File: src/rtl/plot_arbiter_if.sv
// Pixel write bus shared by two requesters, the clear sweep and the framebuffer.
// master = requester/control side, slave = arbiter.
interface plot_arbiter_if;
  logic       req0_valid;
  logic [7:0] req0_x;
  logic [7:0] req0_y;
  logic [7:0] req0_color;
  logic       req0_ready;
  logic       req1_valid;
  logic [7:0] req1_x;
  logic [7:0] req1_y;
  logic [7:0] req1_color;
  logic       req1_ready;
  logic       clear_start;
  logic [7:0] clear_color;
  logic       clear_busy;
  logic       clear_done;
  logic [7:0] x;
  logic [7:0] y;
  logic [7:0] color_draw;
  logic       plot;
  logic       grant_id;

  modport master (
    output req0_valid, req0_x, req0_y, req0_color,
    output req1_valid, req1_x, req1_y, req1_color,
    output clear_start, clear_color,
    input  req0_ready, req1_ready,
    input  clear_busy, clear_done,
    input  x, y, color_draw, plot, grant_id
  );

  modport slave (
    input  req0_valid, req0_x, req0_y, req0_color,
    input  req1_valid, req1_x, req1_y, req1_color,
    input  clear_start, clear_color,
    output req0_ready, req1_ready,
    output clear_busy, clear_done,
    output x, y, color_draw, plot, grant_id
  );
endinterface

File: src/rtl/plot_arbiter.sv
// Round-robin framebuffer write-port arbiter with full-screen clear sweep.
// Optional macro PLOT_CLIP_EN drops accepted pixels outside the screen.
module plot_arbiter #(
  parameter int X_MAX = 159,
  parameter int Y_MAX = 119
) (
  input logic           clk,
  input logic           reset,
  plot_arbiter_if.slave bus
);

  localparam logic [7:0] XM = X_MAX[7:0];
  localparam logic [7:0] YM = Y_MAX[7:0];

  typedef enum logic {IDLE, CLEAR} state_t;

  state_t     r_state, w_state;
  logic [7:0] r_x, r_y, r_color;
  logic [7:0] w_x, w_y, w_color;
  logic       r_plot, r_gid, r_busy, r_done, r_last;
  logic       w_plot, w_gid, w_busy, w_done, w_last;
  logic       w_open, w_rdy0, w_rdy1, w_clip;
  logic [7:0] w_px, w_py, w_pc;

  // r_last holds the id granted most recently; a tie goes to the other one
  always_comb begin
    w_open = (r_state == IDLE) && !bus.clear_start;
    w_rdy0 = w_open && bus.req0_valid
             && (!bus.req1_valid || r_last);
    w_rdy1 = w_open && bus.req1_valid
             && (!bus.req0_valid || !r_last);
    w_px   = w_rdy1 ? bus.req1_x     : bus.req0_x;
    w_py   = w_rdy1 ? bus.req1_y     : bus.req0_y;
    w_pc   = w_rdy1 ? bus.req1_color : bus.req0_color;
`ifdef PLOT_CLIP_EN
    w_clip = (w_px > XM) || (w_py > YM);
`else
    w_clip = 1'b0;
`endif
  end

  // The output coordinate register doubles as the sweep position
  always_comb begin
    w_state = r_state;
    w_x     = r_x;
    w_y     = r_y;
    w_color = r_color;
    w_plot  = 1'b0;
    w_gid   = r_gid;
    w_busy  = r_busy;
    w_done  = 1'b0;
    w_last  = r_last;
    unique case (r_state)
      IDLE: begin
        if (bus.clear_start) begin
          w_state = CLEAR;
          w_busy  = 1'b1;
          w_x     = 8'd0;
          w_y     = 8'd0;
          w_color = bus.clear_color;
          w_plot  = 1'b1;
        end else if (w_rdy0 || w_rdy1) begin
          w_last = w_rdy1;
          if (!w_clip) begin
            w_x     = w_px;
            w_y     = w_py;
            w_color = w_pc;
            w_plot  = 1'b1;
            w_gid   = w_rdy1;
          end
        end
      end
      CLEAR: begin
        if (r_x == XM && r_y == YM) begin
          w_state = IDLE;
          w_busy  = 1'b0;
          w_done  = 1'b1;
        end else begin
          w_plot = 1'b1;
          if (r_x == XM) begin
            w_x = 8'd0;
            w_y = r_y + 8'd1;
          end else begin
            w_x = r_x + 8'd1;
          end
        end
      end
    endcase
  end

  always_ff @(posedge clk) begin
    if (reset) begin
      r_state <= IDLE;
      r_x     <= 8'd0;
      r_y     <= 8'd0;
      r_color <= 8'd0;
      r_plot  <= 1'b0;
      r_gid   <= 1'b0;
      r_busy  <= 1'b0;
      r_done  <= 1'b0;
      r_last  <= 1'b1;
    end else begin
      r_state <= w_state;
      r_x     <= w_x;
      r_y     <= w_y;
      r_color <= w_color;
      r_plot  <= w_plot;
      r_gid   <= w_gid;
      r_busy  <= w_busy;
      r_done  <= w_done;
      r_last  <= w_last;
    end
  end

  assign bus.req0_ready = w_rdy0;
  assign bus.req1_ready = w_rdy1;
  assign bus.x          = r_x;
  assign bus.y          = r_y;
  assign bus.color_draw = r_color;
  assign bus.plot       = r_plot;
  assign bus.grant_id   = r_gid;
  assign bus.clear_busy = r_busy;
  assign bus.clear_done = r_done;

endmodule

File: src/flat_wrapper.sv
// flat-port wrapper written by rule: the top's interface ports become plain ports
module plot_arbiter_flat 
#(
  parameter int X_MAX = 159,
  parameter int Y_MAX = 119
)
  (clk, reset, bus_req0_valid, bus_req0_x, bus_req0_y, bus_req0_color, bus_req1_valid, bus_req1_x, bus_req1_y, bus_req1_color, bus_clear_start, bus_clear_color, bus_req0_ready, bus_req1_ready, bus_clear_busy, bus_clear_done, bus_x, bus_y, bus_color_draw, bus_plot, bus_grant_id);
  plot_arbiter_if bus_i ();
  input logic clk;
  input logic reset;
  input wire logic [$bits(bus_i.req0_valid)-1:0] bus_req0_valid;
  input wire logic [$bits(bus_i.req0_x)-1:0] bus_req0_x;
  input wire logic [$bits(bus_i.req0_y)-1:0] bus_req0_y;
  input wire logic [$bits(bus_i.req0_color)-1:0] bus_req0_color;
  input wire logic [$bits(bus_i.req1_valid)-1:0] bus_req1_valid;
  input wire logic [$bits(bus_i.req1_x)-1:0] bus_req1_x;
  input wire logic [$bits(bus_i.req1_y)-1:0] bus_req1_y;
  input wire logic [$bits(bus_i.req1_color)-1:0] bus_req1_color;
  input wire logic [$bits(bus_i.clear_start)-1:0] bus_clear_start;
  input wire logic [$bits(bus_i.clear_color)-1:0] bus_clear_color;
  output wire logic [$bits(bus_i.req0_ready)-1:0] bus_req0_ready;
  output wire logic [$bits(bus_i.req1_ready)-1:0] bus_req1_ready;
  output wire logic [$bits(bus_i.clear_busy)-1:0] bus_clear_busy;
  output wire logic [$bits(bus_i.clear_done)-1:0] bus_clear_done;
  output wire logic [$bits(bus_i.x)-1:0] bus_x;
  output wire logic [$bits(bus_i.y)-1:0] bus_y;
  output wire logic [$bits(bus_i.color_draw)-1:0] bus_color_draw;
  output wire logic [$bits(bus_i.plot)-1:0] bus_plot;
  output wire logic [$bits(bus_i.grant_id)-1:0] bus_grant_id;
  assign bus_i.req0_valid = bus_req0_valid;
  assign bus_i.req0_x = bus_req0_x;
  assign bus_i.req0_y = bus_req0_y;
  assign bus_i.req0_color = bus_req0_color;
  assign bus_i.req1_valid = bus_req1_valid;
  assign bus_i.req1_x = bus_req1_x;
  assign bus_i.req1_y = bus_req1_y;
  assign bus_i.req1_color = bus_req1_color;
  assign bus_i.clear_start = bus_clear_start;
  assign bus_i.clear_color = bus_clear_color;
  assign bus_req0_ready = bus_i.req0_ready;
  assign bus_req1_ready = bus_i.req1_ready;
  assign bus_clear_busy = bus_i.clear_busy;
  assign bus_clear_done = bus_i.clear_done;
  assign bus_x = bus_i.x;
  assign bus_y = bus_i.y;
  assign bus_color_draw = bus_i.color_draw;
  assign bus_plot = bus_i.plot;
  assign bus_grant_id = bus_i.grant_id;
  plot_arbiter #(.X_MAX(X_MAX), .Y_MAX(Y_MAX)) u_core (.clk(clk), .reset(reset), .bus(bus_i));
endmodule
File: config.mk
export PLATFORM = asap7
export DESIGN_NAME = plot_arbiter_flat
export DESIGN_NICKNAME = d
export VERILOG_FILES = /design/src/rtl/plot_arbiter_if.sv /design/src/rtl/plot_arbiter.sv /design/src/flat_wrapper.sv
export SDC_FILE = /design/constraint.sdc
export NUM_CORES = 1
export LEC_CHECK = 0
export BUFFER_PORTS_ARGS = -buffer_cell BUFx2_ASAP7_75t_R
export CELL_PAD_IN_SITES_DETAIL_PLACEMENT = 1
export CELL_PAD_IN_SITES_GLOBAL_PLACEMENT = 1
export CORE_ASPECT_RATIO = 1.4
export CORE_MARGIN = 2
export CORE_UTILIZATION = 37
export CORNER = TC
export CTS_CLUSTER_SIZE = 8
export DETAILED_ROUTE_END_ITERATION = 10
export PLACE_DENSITY = 0.88
export SLEW_MARGIN = 5
export SYNTH_ARGS = -nofsm -noshare
export SYNTH_HDL_FRONTEND = slang
export SYNTH_SLANG_ARGS = --single-unit
File: constraint.sdc
# times in ps, capacitances in fF
create_clock -name clk -period 350 [get_ports clk]
set_input_delay 35 -clock clk [delete_from_list [all_inputs] [get_ports clk]]
set_output_delay 35 -clock clk [all_outputs]
set_load 2 [all_outputs]
==> metrics.log, run 1 <==
[metrics] worst slew slack as a fraction of its limit: 0.525
[metrics] result of the run: complete, no violations
[metrics] cell type group with the largest total delay on the critical path: simple AND/OR/NAND/NOR gates
[metrics] final net count: 411
[metrics] most common cell after layout, fill and taps aside: BUFx2_ASAP7_75t_R
[metrics] clock sinks: 30
[metrics] power density over the cells: roughly 7000 mW/mm^2
[metrics] combinational power share: 0.318
[metrics] drt wl/cell: 2.19 um
[metrics] fraction of the yosys area taken by sequential cells: 0.293
[metrics] category of the critical setup timing path: reg2reg
[metrics] number of I/O port buffers: 90
[metrics] maximum fanout along the worst path: 7
[metrics] Top-Level Pins: 91
[metrics] Die Footprint: between 150 and 200 sq um
[metrics] root buffer cell: BUFx2_ASAP7_75t_R
[metrics] routability cong.: 0.588
[metrics] core area: 77.0 sq um
[metrics] number of synthesized register bits: 30
[metrics] complex-gate fraction of the synthesized area: 0.334
[metrics] Mapped Area: between 20 and 30 sq um
[metrics] share of final-layout standard cells stronger than drive strength 1: 0.467
[metrics] number of buffers inserted for hold repair after clock tree synthesis: 0
[metrics] WP data arrival: 376 ps
[metrics] number of nets with antenna violations after detailed routing: 0
[metrics] Post-Syn Instances: between 200 and 300
[metrics] CTS clk-pin slew, worst paths: 31 ps
[metrics] Resized Gates After CTS: 0
[metrics] relative contribution of sequential cells to total power: 0.437
[metrics] setup repair after global routing missed its margin: no
[metrics] GRT Residual Overflow: 0
[metrics] clock tree from TritonCTS: done
[metrics] average footprint of a synthesized cell: 0.114 sq um
[metrics] wire length on M2: 298 um
[metrics] most frequent cells in the layout: BUFx2_ASAP7_75t_R (95), INVx1_ASAP7_75t_R (34), DFFHQNx1_ASAP7_75t_R (30)
[metrics] time the worst path needs with I/O delays and setup: between 300 and 400 ps
[metrics] type of element capturing the critical path: register
[metrics] Cell Rows: 38
[metrics] iteration count of the initial detailed-routing pass: 4
[metrics] Total GRT Usage: 0.0645
[metrics] max-slew violation total from the final report: 0
[metrics] type of the most critical hold path: in2reg
[metrics] PnR Total Power: between 200 and 300 uW
[metrics] Fin. Hold Viols: 0
[metrics] basic-gate share of the synthesized area counting and, or, nand and nor cells: 0.278
[metrics] Worst Tran Pin Value: 152 ps
[metrics] cell internal power dissipation: about 190 uW
[metrics] synthesized-area fraction occupied by xor and xnor cells: 0.0107
[metrics] largest clock skew in the final design: 4.84 ps
[metrics] CTS Buf Count: 5
[metrics] global-route wire length before repair: 1.43 mm
[metrics] Maximum Capacitance Violations: 0
[metrics] M4 wire len: 93 um
[metrics] worst slack, placed: between 20 and 30 ps
[metrics] net switching fraction of the power: 0.317
[metrics] CTS H-tree lvls: 2
[metrics] number of global-route vias before repair: 2799
[metrics] timing-limited maximum frequency: 3040 MHz
[metrics] die outline width: 11.6 um
[metrics] clock insertion delay at the later pin of the skew report: 52 ps
[metrics] post-synthesis cell type count: 24
[metrics] critical path cell sequence: OR4x1, OR5x1, NAND2x1, OAI21x1, AO221x1, OA211x2
[metrics] Buf/Inv on CP: 0
[metrics] initial cell density of the core: 0.388
[metrics] count of routing violations after the opening detailed-route iteration: 59
[metrics] minimum setup slack in the final design: 21.0 ps
[metrics] Clk network pwr share: 0.246
[metrics] fraction of the cycle the final worst path needs: 0.940
[metrics] diode count: 0
[metrics] Post CTS Setup Buffer Count: 0
[metrics] sum of negative setup slack: 0 ps
[metrics] height of the die: 14.6 um
[metrics] syn nets: ~320
[metrics] sort of element at the start of the critical path: register
[metrics] clock tree buffer depth: 2
[metrics] main combinational cell family by area after synthesis: compound AO/OA/AOI/OAI gates
[metrics] area grow syn2layout: 29.8%
[metrics] P_sw: 85.9 uW
[metrics] total half-perimeter wirelength after legalization and detailed placement: 759 um
[metrics] Max stage delay cell, worst path: DFFHQNx1_ASAP7_75t_R
[metrics] DR WL M3: between 400 and 500 um
[metrics] Yosys Warn Count: 1
[metrics] setup violation total in the final timing report: 0
[metrics] WL final: about 940 um
[metrics] DRC violations left: 0
[metrics] post-layout util: 0.503
[metrics] detailed-route vias per instance: 6.81
[metrics] share of synthesized cell area in full adder, half adder and majority cells: 0
[metrics] LEAKAGE: between 30 and 40 nW
[metrics] Crit path required time: between 300 and 400 ps
[metrics] worst supply voltage drop on vdd: 1.93 mV
[metrics] pin count of the biggest net entering global routing: 20
[metrics] vias after detailed routing: 2907
[metrics] Largest stage delay, worst path: 71 ps
[worst paths after layout]
kind,start,end,slack [ps],depth (start not counted)
setup / recovery,u_core.bus.x[0],u_core.bus.y[0],21,6
setup reg to reg,u_core.bus.x[0],u_core.bus.y[0],21,6
hold reg to reg,u_core.bus.grant_id,u_core.bus.grant_id,72,2
hold / removal,reset,u_core.bus.x[3],17,2
[sequential cells by signal (all words and copies together) (netlist names)]
register,count
u_core.bus.clear_busy,1
u_core.bus.clear_done,1
u_core.bus.color_draw,8
u_core.bus.grant_id,1
u_core.bus.plot,1
u_core.bus.x,8
u_core.bus.y,8
u_core.r_last,1
u_core.r_state,1
[cells by family after synthesis]
| group | after synthesis |
|---|---|
| AO/OA/AOI/OAI | 91 |
| AND/OR/NAND/NOR | 91 |
| buffers and inverters | 48 |
| flip-flops | 30 |
| XOR/XNOR | 2 |
[layer usage]
layer / share of wire / up-vias / track usage
M5: 0.079 / 2 / 0.0304
M1: - / 1111 / -
M6: 0 / 2 / 0
M4: 0.099 / 62 / 0.0280
M7: 0 / - / 0
M2: 0.32 / 1536 / 0.116
M3: 0.50 / 194 / 0.139
[stage by stage]
| stage | instances | area [sq um] | hold WS, ps |
|---|---|---|---|
| finish | 427 | 38.8 | 16.7 |
| detailed placement | 419 | 38.1 | 71.8 |
| global placement | 419 | 38.1 | 70.9 |
| floorplan | 262 | 29.9 | 49.0 |
| global route | 427 | 38.8 | 18.8 |
| CTS | 427 | 38.8 | 17.2 |
[cell type report]
cell class                      instances  area (sq um)
Multi-Input combinational cell        184          18.6
Timing Repair Buffer                   95          7.00
Sequential cell                        30          8.75
Inverter                               34          1.49
Clock buffer                            8         0.714
Fill cell                             596          38.2
Tap cell                               76          2.22
[Yosys cell counts]
| master | count | area, sq um |
|---|---|---|
| INVx1_ASAP7_75t_R | 34 | 1.49 |
| DFFHQNx1_ASAP7_75t_R | 30 | 8.75 |
| AO21x1_ASAP7_75t_R | 27 | 2.36 |
| OA211x2_ASAP7_75t_R | 22 | 2.57 |
| AND2x2_ASAP7_75t_R | 21 | 1.84 |
| NAND2x1_ASAP7_75t_R | 20 | 1.75 |
| OR3x1_ASAP7_75t_R | 19 | 1.66 |
| BUFx2_ASAP7_75t_R | 14 | 1.02 |
| OA21x2_ASAP7_75t_R | 13 | 1.33 |
| AOI21x1_ASAP7_75t_R | 10 | 1.17 |
| AND3x1_ASAP7_75t_R | 9 | 0.787 |
| AO221x1_ASAP7_75t_R | 9 | 1.31 |
| NOR2x1_ASAP7_75t_R | 7 | 0.612 |
| OAI21x1_ASAP7_75t_R | 6 | 0.700 |
| OR5x1_ASAP7_75t_R | 6 | 0.700 |
| OR4x1_ASAP7_75t_R | 5 | 0.510 |
| AO32x1_ASAP7_75t_R | 2 | 0.233 |
| OR2x2_ASAP7_75t_R | 2 | 0.175 |
| AND4x1_ASAP7_75t_R | 1 | 0.102 |
| AO33x2_ASAP7_75t_R | 1 | 0.146 |
| AOI211x1_ASAP7_75t_R | 1 | 0.175 |
| NAND3x1_ASAP7_75t_R | 1 | 0.160 |
| XNOR2x2_ASAP7_75t_R | 1 | 0.160 |
| XOR2x2_ASAP7_75t_R | 1 | 0.160 |
[power by group through the flow]
| stage | combinational [mW] | clock (mW) | sequential, mW |
|---|---|---|---|
| detailed placement | 0.0862 | 0 | 0.123 |
| CTS | 0.0866 | 0.0671 | 0.118 |
| global route | 0.0905 | 0.0696 | 0.119 |
| floorplan | 0.0604 | 0 | 0.121 |
| global placement | 0.0855 | 0 | 0.122 |
| finish | 0.0861 | 0.0665 | 0.118 |
Power figures use the tool's default switching activity.
==> inputs of run 2 (changes only) <==
--- a/config.mk
+++ b/config.mk
@@ -5,7 +5,7 @@
 export SDC_FILE = /design/constraint.sdc
 export NUM_CORES = 1
 export LEC_CHECK = 0
-export BUFFER_PORTS_ARGS = -buffer_cell BUFx2_ASAP7_75t_R
+export BUFFER_PORTS_ARGS = -buffer_cell BUFx4_ASAP7_75t_R
 export CELL_PAD_IN_SITES_DETAIL_PLACEMENT = 1
 export CELL_PAD_IN_SITES_GLOBAL_PLACEMENT = 1
 export CORE_ASPECT_RATIO = 1.4
==> run 2 against run 1 <==
Compared with the run above: largest cell class unchanged; critical endpoint unchanged; clock power up 5.1%; maximum frequency rose by 0.74%; clock skew fell by 1.0 ps; critical path type unchanged; non-clock buffer count stayed put; total power is 5.3% higher.
==> metrics.log, run 2 (synthesis results as in run 1) <==
[metrics] area grow syn2layout: 38.8% (was 29.8%)
[metrics] setup repair after global routing missed its margin: no (unchanged)
[metrics] Largest stage delay, worst path: 70 ps (was 71 ps)
[metrics] Maximum Capacitance Violations: 0 (unchanged)
[metrics] max-slew violation total from the final report: 0 (unchanged)
[metrics] CTS Buf Count: 5 (unchanged)
[metrics] clock tree buffer depth: 2 (unchanged)
[metrics] type of element capturing the critical path: register (unchanged)
[metrics] worst hold margin: 11.6 ps (was 16.7 ps)
[metrics] number of global-route vias before repair: 2832 (was 2799)
[metrics] diode count: 0 (unchanged)
[metrics] worst hold path startpoint: reset (unchanged)
[metrics] global-route wire length before repair: 1.44 mm (was 1.43 mm)
[metrics] most frequent cells in the layout: BUFx4_ASAP7_75t_R (90), INVx1_ASAP7_75t_R (34), DFFHQNx1_ASAP7_75t_R (30) (was BUFx2_ASAP7_75t_R (95), INVx1_ASAP7_75t_R (34), DFFHQNx1_ASAP7_75t_R (30))
[metrics] root buffer cell: BUFx2_ASAP7_75t_R (unchanged)
[metrics] final-layout fill cell count: 602 (was 596)
[metrics] height of the die: 14.6 um (unchanged)
[metrics] vias after detailed routing: 2812 (was 2907)
[metrics] startpoint of the most critical setup path: u_core.bus.x[0] (unchanged)
[metrics] setup violation total in the final timing report: 0 (unchanged)
[metrics] drt wl/cell: 2.17 um (was 2.19 um)
[metrics] Max stage delay cell, worst path: DFFHQNx1_ASAP7_75t_R (unchanged)
[metrics] Total GRT Usage: 0.0656 (was 0.0645)
[metrics] fraction of the cycle the final worst path needs: 0.933 (was 0.940)
[metrics] final net count: 411 (unchanged)
[metrics] pin count of the biggest net entering global routing: 20 (unchanged)
[metrics] Post CTS Setup Buffer Count: 0 (unchanged)
[metrics] Crit path required time: 398 ps (was 397 ps)
[metrics] count of routing violations after the opening detailed-route iteration: 99 (was 59)
[metrics] clock tree from TritonCTS: done (unchanged)
[metrics] cell type group with the largest total delay on the critical path: simple AND/OR/NAND/NOR gates (unchanged)
[metrics] routability cong.: 0.594 (was 0.588)
[metrics] Top-Level Pins: 91 (unchanged)
[metrics] Buf/Inv on CP: 0 (unchanged)
[metrics] number of nets with antenna violations after detailed routing: 0 (unchanged)
[metrics] die outline width: 11.6 um (unchanged)
[metrics] worst slew slack as a fraction of its limit: 0.552 (was 0.525)
[metrics] iteration count of the initial detailed-routing pass: 4 (unchanged)
[metrics] DRC violations left: 0 (unchanged)
[metrics] largest clock skew in the final design: 3.80 ps (was 4.84 ps)
[metrics] LEAKAGE: 37.8 nW (was 32.4 nW)
[metrics] worst supply voltage drop on vdd: 1.59 mV (was 1.93 mV)
[metrics] CTS clk-pin slew, worst paths: 30 ps (was 31 ps)
[metrics] type of the most critical hold path: in2reg (unchanged)
[metrics] total number of cells along the worst setup path: 6 (unchanged)
[metrics] number of I/O port buffers: 90 (unchanged)
[metrics] WL final: 927 um (was 935 um)
[metrics] GRT Residual Overflow: 0 (unchanged)
[metrics] sort of element at the start of the critical path: register (unchanged)
[metrics] core area: 77.0 sq um (unchanged)
[metrics] result of the run: complete, no violations (unchanged)
[metrics] Worst Tran Pin Value: 143 ps (was 152 ps)
[metrics] time the worst path needs with I/O delays and setup: 327 ps (was 329 ps)
[metrics] Cell Rows: 38 (unchanged)
[metrics] WP data arrival: 374 ps (was 376 ps)
[metrics] CTS H-tree lvls: 2 (unchanged)
[metrics] Fin. Hold Viols: 0 (unchanged)
[metrics] maximum fanout along the worst path: 7 (unchanged)
[metrics] total half-perimeter wirelength after legalization and detailed placement: 775 um (was 759 um)
[metrics] Resized Gates After CTS: 0 (unchanged)
[metrics] clock sinks: 30 (unchanged)
[metrics] Die Footprint: 170 sq um (unchanged)
[metrics] number of cells traversed by the worst register-to-register path: 6 (unchanged)
[metrics] power density over the cells: 6890 mW/mm^2 (was 6990 mW/mm^2)
[metrics] initial cell density of the core: 0.388 (unchanged)
[metrics] critical path cell sequence: OR4x1, OR5x1, NAND2x1, OAI21x1, AO221x1, OA211x2 (unchanged)
[metrics] detailed-route vias per instance: 6.59 (was 6.81)
[metrics] number of buffers inserted for hold repair after clock tree synthesis: 0 (unchanged)
[metrics] sum of negative setup slack: 0 ps (unchanged)
[metrics] clock insertion delay at the later pin of the skew report: 50 ps (was 52 ps)
[metrics] startpoint of the worst register-to-register path: u_core.bus.x[0] (unchanged)
[metrics] share of final-layout standard cells stronger than drive strength 1: 0.467 (unchanged)
[metrics] Worst Hold Path Cells: 2 (unchanged)
[metrics] most common cell after layout, fill and taps aside: BUFx4_ASAP7_75t_R (was BUFx2_ASAP7_75t_R)
[metrics] timing-limited maximum frequency: 3060 MHz (was 3040 MHz)
[metrics] category of the critical setup timing path: reg2reg (unchanged)
## run 2: where the power goes
group,switching (mW),total (mW),internal [mW],leakage (nW)
registers,0.00732,0.118,0.111,6.73
clock network,0.0355,0.0699,0.0344,0.853
logic,0.0420,0.0972,0.0552,30.2
## run 2: stage by stage
stage | utilization | std cells | instance area, sq um | total power, mW | setup slack [ps]
global route | 0.538 | 427 | 41.4 | 0.295 | 12.6
finish | 0.538 | 427 | 41.4 | 0.285 | 23.4
CTS | 0.538 | 427 | 41.4 | 0.287 | 26.2
global placement | 0.528 | 419 | 40.7 | 0.219 | 32.2
floorplan | - | 262 | 29.9 | 0.182 | 31.4
detailed placement | 0.528 | 419 | 40.7 | 0.220 | 29.9
## run 2: final timing paths
check,end,slack [ps]
setup / recovery,u_core.bus.y[0],23
hold / removal,u_core.bus.y[1],12
setup reg to reg,u_core.bus.y[0],23
hold reg to reg,u_core.bus.grant_id,70
## run 2: layout make-up
type	count	area, sq um	share of cell area
multi-input cells	184	18.6	0.449
flip-flops and latches	30	8.75	0.211
inverters	34	1.49	0.0359
repair buffers	95	9.62	0.232
well taps	76	2.22	0.0535
clock buffers	8	0.758	0.0183
## run 2: per-layer routing
layer | vias up | GRT usage | routed length (um)
M1 | 1111 | - | -
M2 | 1463 | 0.119 | 305
M3 | 170 | 0.143 | 463
M4 | 68 | 0.0247 | 79
M5 | 0 | 0.0330 | 79
M6 | 0 | 0 | 0
M7 | - | 0 | 0
==> inputs of run 3 (changes only) <==
--- a/config.mk
+++ b/config.mk
@@ -5,16 +5,18 @@
 export SDC_FILE = /design/constraint.sdc
 export NUM_CORES = 1
 export LEC_CHECK = 0
+export ABC_AREA = 1
 export BUFFER_PORTS_ARGS = -buffer_cell BUFx4_ASAP7_75t_R
 export CELL_PAD_IN_SITES_DETAIL_PLACEMENT = 1
 export CELL_PAD_IN_SITES_GLOBAL_PLACEMENT = 1
 export CORE_ASPECT_RATIO = 1.4
 export CORE_MARGIN = 2
-export CORE_UTILIZATION = 37
+export CORE_UTILIZATION = 38
 export CORNER = TC
 export CTS_CLUSTER_SIZE = 8
 export DETAILED_ROUTE_END_ITERATION = 10
-export PLACE_DENSITY = 0.88
+export PLACE_DENSITY = 0.87
+export REMOVE_ABC_BUFFERS = 1
 export SLEW_MARGIN = 5
 export SYNTH_ARGS = -nofsm -noshare
 export SYNTH_HDL_FRONTEND = slang
==> run 3 against run 2 <==
Compared with the run above: critical path depth down 2; maximum frequency down 1.9%; total power up 11%; count of clock-buffer cells in the layout down 1; hold slack worse by 6.8 ps; first-iteration DRC count down 59%; sequential power about the same; worst setup slack worse by 6.3 ps; combinational power up 34%; core utilization down 0.34 points; synthesized area up 15%; largest cell class unchanged.
==> metrics.log, run 3 <==
[metrics] number of I/O port buffers: 90 (unchanged)
[metrics] Max stage delay cell, worst path: DFFHQNx1_ASAP7_75t_R (unchanged)
[metrics] time the worst path needs with I/O delays and setup: 333 ps (was 327 ps)
[metrics] count of routing violations after the opening detailed-route iteration: 41 (was 99)
[metrics] category of the critical setup timing path: reg2out (was reg2reg)
[metrics] type of the most critical hold path: in2reg (unchanged)
[metrics] Resized Gates After CTS: 0 (unchanged)
[metrics] average footprint of a synthesized cell: 0.111 sq um (was 0.114 sq um)
[metrics] Top-Level Pins: 91 (unchanged)
[metrics] CTS clk-pin slew, worst paths: 21 ps (was 30 ps)
[metrics] global routing M4 resource utilization: 0.0264 (was 0.0247)
[metrics] Post-Syn Instances: 308 (was 262)
[metrics] share of final-layout standard cells stronger than drive strength 1: 0.385 (was 0.467)
[metrics] most common cell after layout, fill and taps aside: BUFx4_ASAP7_75t_R (unchanged)
[metrics] worst supply voltage drop on vdd: 1.70 mV (was 1.59 mV)
[metrics] total area of multi-input combinational cells: 22.4 sq um (was 18.6 sq um)
[metrics] vias after detailed routing: 2883 (was 2812)
[metrics] height of the die: 15.2 um (was 14.6 um)
[metrics] max-slew violation total from the final report: 0 (unchanged)
[metrics] Total GRT Usage: 0.0652 (was 0.0656)
[metrics] total half-perimeter wirelength after legalization and detailed placement: 821 um (was 775 um)
[metrics] number of global-route vias before repair: 3020 (was 2832)
[metrics] type of element capturing the critical path: output pin (was register)
[metrics] Post CTS Setup Buffer Count: 0 (unchanged)
[metrics] GRT Residual Overflow: 0 (unchanged)
[metrics] Yosys Warn Count: 1 (unchanged)
[metrics] clock tree from TritonCTS: done (unchanged)
[metrics] initial cell density of the core: 0.399 (was 0.388)
[metrics] global-route wire length before repair: 1.53 mm (was 1.44 mm)
[metrics] die outline width: 12.0 um (was 11.6 um)
[metrics] portion of synthesized cell area occupied by the leading cell type: 0.256 (was 0.293)
[metrics] critical path cell sequence: OAI21x1, BUFx3, NOR2x1, BUFx4 (was OR4x1, OR5x1, NAND2x1, OAI21x1, AO221x1, OA211x2)
[metrics] power density over the cells: 6930 mW/mm^2 (was 6890 mW/mm^2)
[metrics] maximum fanout along the worst path: 19 (was 7)
[metrics] most common library cells after synthesis: NOR2x1_ASAP7_75t_R (44), INVx1_ASAP7_75t_R (37), OAI21x1_ASAP7_75t_R (37) (was INVx1_ASAP7_75t_R (34), DFFHQNx1_ASAP7_75t_R (30), AO21x1_ASAP7_75t_R (27))
[metrics] Crit path required time: 315 ps (was 398 ps)
[metrics] setup violation total in the final timing report: 0 (unchanged)
[metrics] Main synth FF type: DFFHQNx1_ASAP7_75t_R (unchanged)
[metrics] Die Footprint: 183 sq um (was 170 sq um)
[metrics] number of buffers inserted for hold repair after clock tree synthesis: 0 (unchanged)
[metrics] global-route M3 utilization: 0.133 (was 0.143)
[metrics] LEAKAGE: 39.6 nW (was 37.8 nW)
[metrics] largest clock skew in the final design: 3.08 ps (was 3.80 ps)
[metrics] drt wl/cell: 2.04 um (was 2.17 um)
[metrics] number of synthesized register bits: 30 (unchanged)
[metrics] placement-stage cell area: 45.2 sq um (was 40.7 sq um)
[metrics] cell types with the largest area share after synthesis: DFFHQNx1_ASAP7_75t_R (26%), OAI21x1_ASAP7_75t_R (13%), NOR2x1_ASAP7_75t_R (11%), OA21x2_ASAP7_75t_R (8.4%), AO21x1_ASAP7_75t_R (7.2%) (was DFFHQNx1_ASAP7_75t_R (29%), OA211x2_ASAP7_75t_R (8.6%), AO21x1_ASAP7_75t_R (7.9%), AND2x2_ASAP7_75t_R (6.2%), NAND2x1_ASAP7_75t_R (5.9%))
[metrics] storage element area: 8.75 sq um (unchanged)
[metrics] clock sinks: 30 (unchanged)
[metrics] final-layout fill cell count: 682 (was 602)
[metrics] WP data arrival: 298 ps (was 374 ps)
[metrics] most frequent cells in the layout: BUFx4_ASAP7_75t_R (95), NOR2x1_ASAP7_75t_R (44), INVx1_ASAP7_75t_R (37), OAI21x1_ASAP7_75t_R (37), DFFHQNx1_ASAP7_75t_R (30) (was BUFx4_ASAP7_75t_R (90), INVx1_ASAP7_75t_R (34), DFFHQNx1_ASAP7_75t_R (30))
[metrics] fraction of the yosys area taken by sequential cells: 0.256 (was 0.293)
[metrics] fraction of synthesis flops using an asynchronous set or reset pin: 0 (unchanged)
[metrics] pin count of the biggest net entering global routing: 25 (was 20)
[metrics] post-synthesis cell type count: 24 (unchanged)
[metrics] final net count: 458 (was 411)
[metrics] CTS Buf Count: 5 (unchanged)
[metrics] iteration count of the initial detailed-routing pass: 4 (unchanged)
[metrics] sum of negative setup slack: 0 ps (unchanged)
[metrics] Worst Tran Pin Value: 102 ps (was 143 ps)
[metrics] result of the run: complete, no violations (unchanged)
[metrics] layer with the highest usage: M3 (unchanged)
[metrics] most used standard cell by instance count after synthesis: NOR2x1_ASAP7_75t_R (was INVx1_ASAP7_75t_R)
[metrics] core area: 85.7 sq um (was 77.0 sq um)
[metrics] routability cong.: 0.535 (was 0.594)
[metrics] cell type group with the largest total delay on the critical path: buffers and inverters (was simple AND/OR/NAND/NOR gates)
[metrics] sort of element at the start of the critical path: register (unchanged)
[metrics] number of nets with antenna violations after detailed routing: 0 (unchanged)
[metrics] area grow syn2layout: 34.0% (was 38.8%)
[metrics] timing-limited maximum frequency: 3000 MHz (was 3060 MHz)
[metrics] diode count: 0 (unchanged)
[metrics] clock tree buffer depth: 2 (unchanged)
[metrics] Fin. Hold Viols: 0 (unchanged)
[metrics] Buf/Inv on CP: 2 (was 0)
[metrics] clock insertion delay at the later pin of the skew report: 54 ps (was 50 ps)
[metrics] most area-hungry cell type in the Yosys netlist: DFFHQNx1_ASAP7_75t_R (unchanged)
[metrics] CTS H-tree lvls: 2 (unchanged)
[metrics] setup repair after global routing missed its margin: no (unchanged)
[metrics] root buffer cell: BUFx4_ASAP7_75t_R (was BUFx2_ASAP7_75t_R)
[metrics] Maximum Capacitance Violations: 0 (unchanged)
[metrics] post-route design area: 45.8 sq um (was 41.4 sq um)
[metrics] worst hold margin: 4.71 ps (was 11.6 ps)
[metrics] fraction of the cycle the final worst path needs: 0.951 (was 0.933)
[metrics] DRC violations left: 0 (unchanged)
[metrics] worst slew slack as a fraction of its limit: 0.682 (was 0.552)
[metrics] Mapped Area: 34.2 sq um (was 29.9 sq um)
[metrics] Largest stage delay, worst path: 66 ps (was 70 ps)
[metrics] M2 usage: 0.129 (was 0.119)
[metrics] detailed-route vias per instance: 6.04 (was 6.59)
[metrics] Cell Rows: 40 (was 38)
[metrics] WL final: 972 um (was 927 um)
## run 3: cell count changes after synthesis, moves of 7 or more
cell | before | now
AND2x2_ASAP7_75t_R | 21 | 8
AO221x1_ASAP7_75t_R | 9 | 0
NOR2x1_ASAP7_75t_R | 7 | 44
OA211x2_ASAP7_75t_R | 22 | 0
OA21x2_ASAP7_75t_R | 13 | 28
OAI21x1_ASAP7_75t_R | 6 | 37
OR3x1_ASAP7_75t_R | 19 | 12
## run 3: worst paths after layout
path	from	cells after the start	endpoint	slack (ps)
setup / recovery	u_core.r_last	4	bus_req1_ready	17
hold / removal	reset	2	u_core.bus.x[4]	5
setup reg to reg	u_core.r_state	9	u_core.bus.y[7]	31
hold reg to reg	u_core.bus.x[1]	1	u_core.bus.x[1]	62
## run 3: area by class of cell
cell class                 count  share of cell area
multi-input combinational    222               0.488
tap                           80              0.0509
inverter                      42              0.0426
clock buffer                   7              0.0143
sequential                    30               0.191
timing repair buffer          96               0.213
## run 3: cells by family after synthesis
group,Yosys count,synth area share
buf+inv,56,0.0899
compound gates,111,0.346
simple gates,107,0.289
xor+xnor,4,0.0188
flops,30,0.256
## run 3: through the flow
step / utilization / setup WS [ps] / instances / power [mW]
6_report: 0.535 / 17.1 / 477 / 0.318
5_1_grt: 0.535 / 4.20 / 477 / 0.329
4_1_cts: 0.535 / 15.3 / 477 / 0.319
3_5_place_dp: 0.527 / 26.7 / 470 / 0.257
3_3_place_gp: 0.527 / 33.9 / 470 / 0.255
2_1_floorplan: - / -46.8 / 294 / 0.209
## run 3: power breakdown
part / total [mW] / internal (mW) / switching [mW] / leakage [nW]
logic: 0.130 / 0.0641 / 0.0660 / 32.1
registers: 0.121 / 0.114 / 0.00747 / 6.76
clock network: 0.0659 / 0.0314 / 0.0345 / 0.733
total: 0.318 / 0.209 / 0.108 / 39.6
## run 3: per-layer routing
metal	vias up	wire length [um]
M3	156	461
M2	1489	359
M5	0	63
M7	-	0
M4	52	87
M6	0	0
M1	1186	-
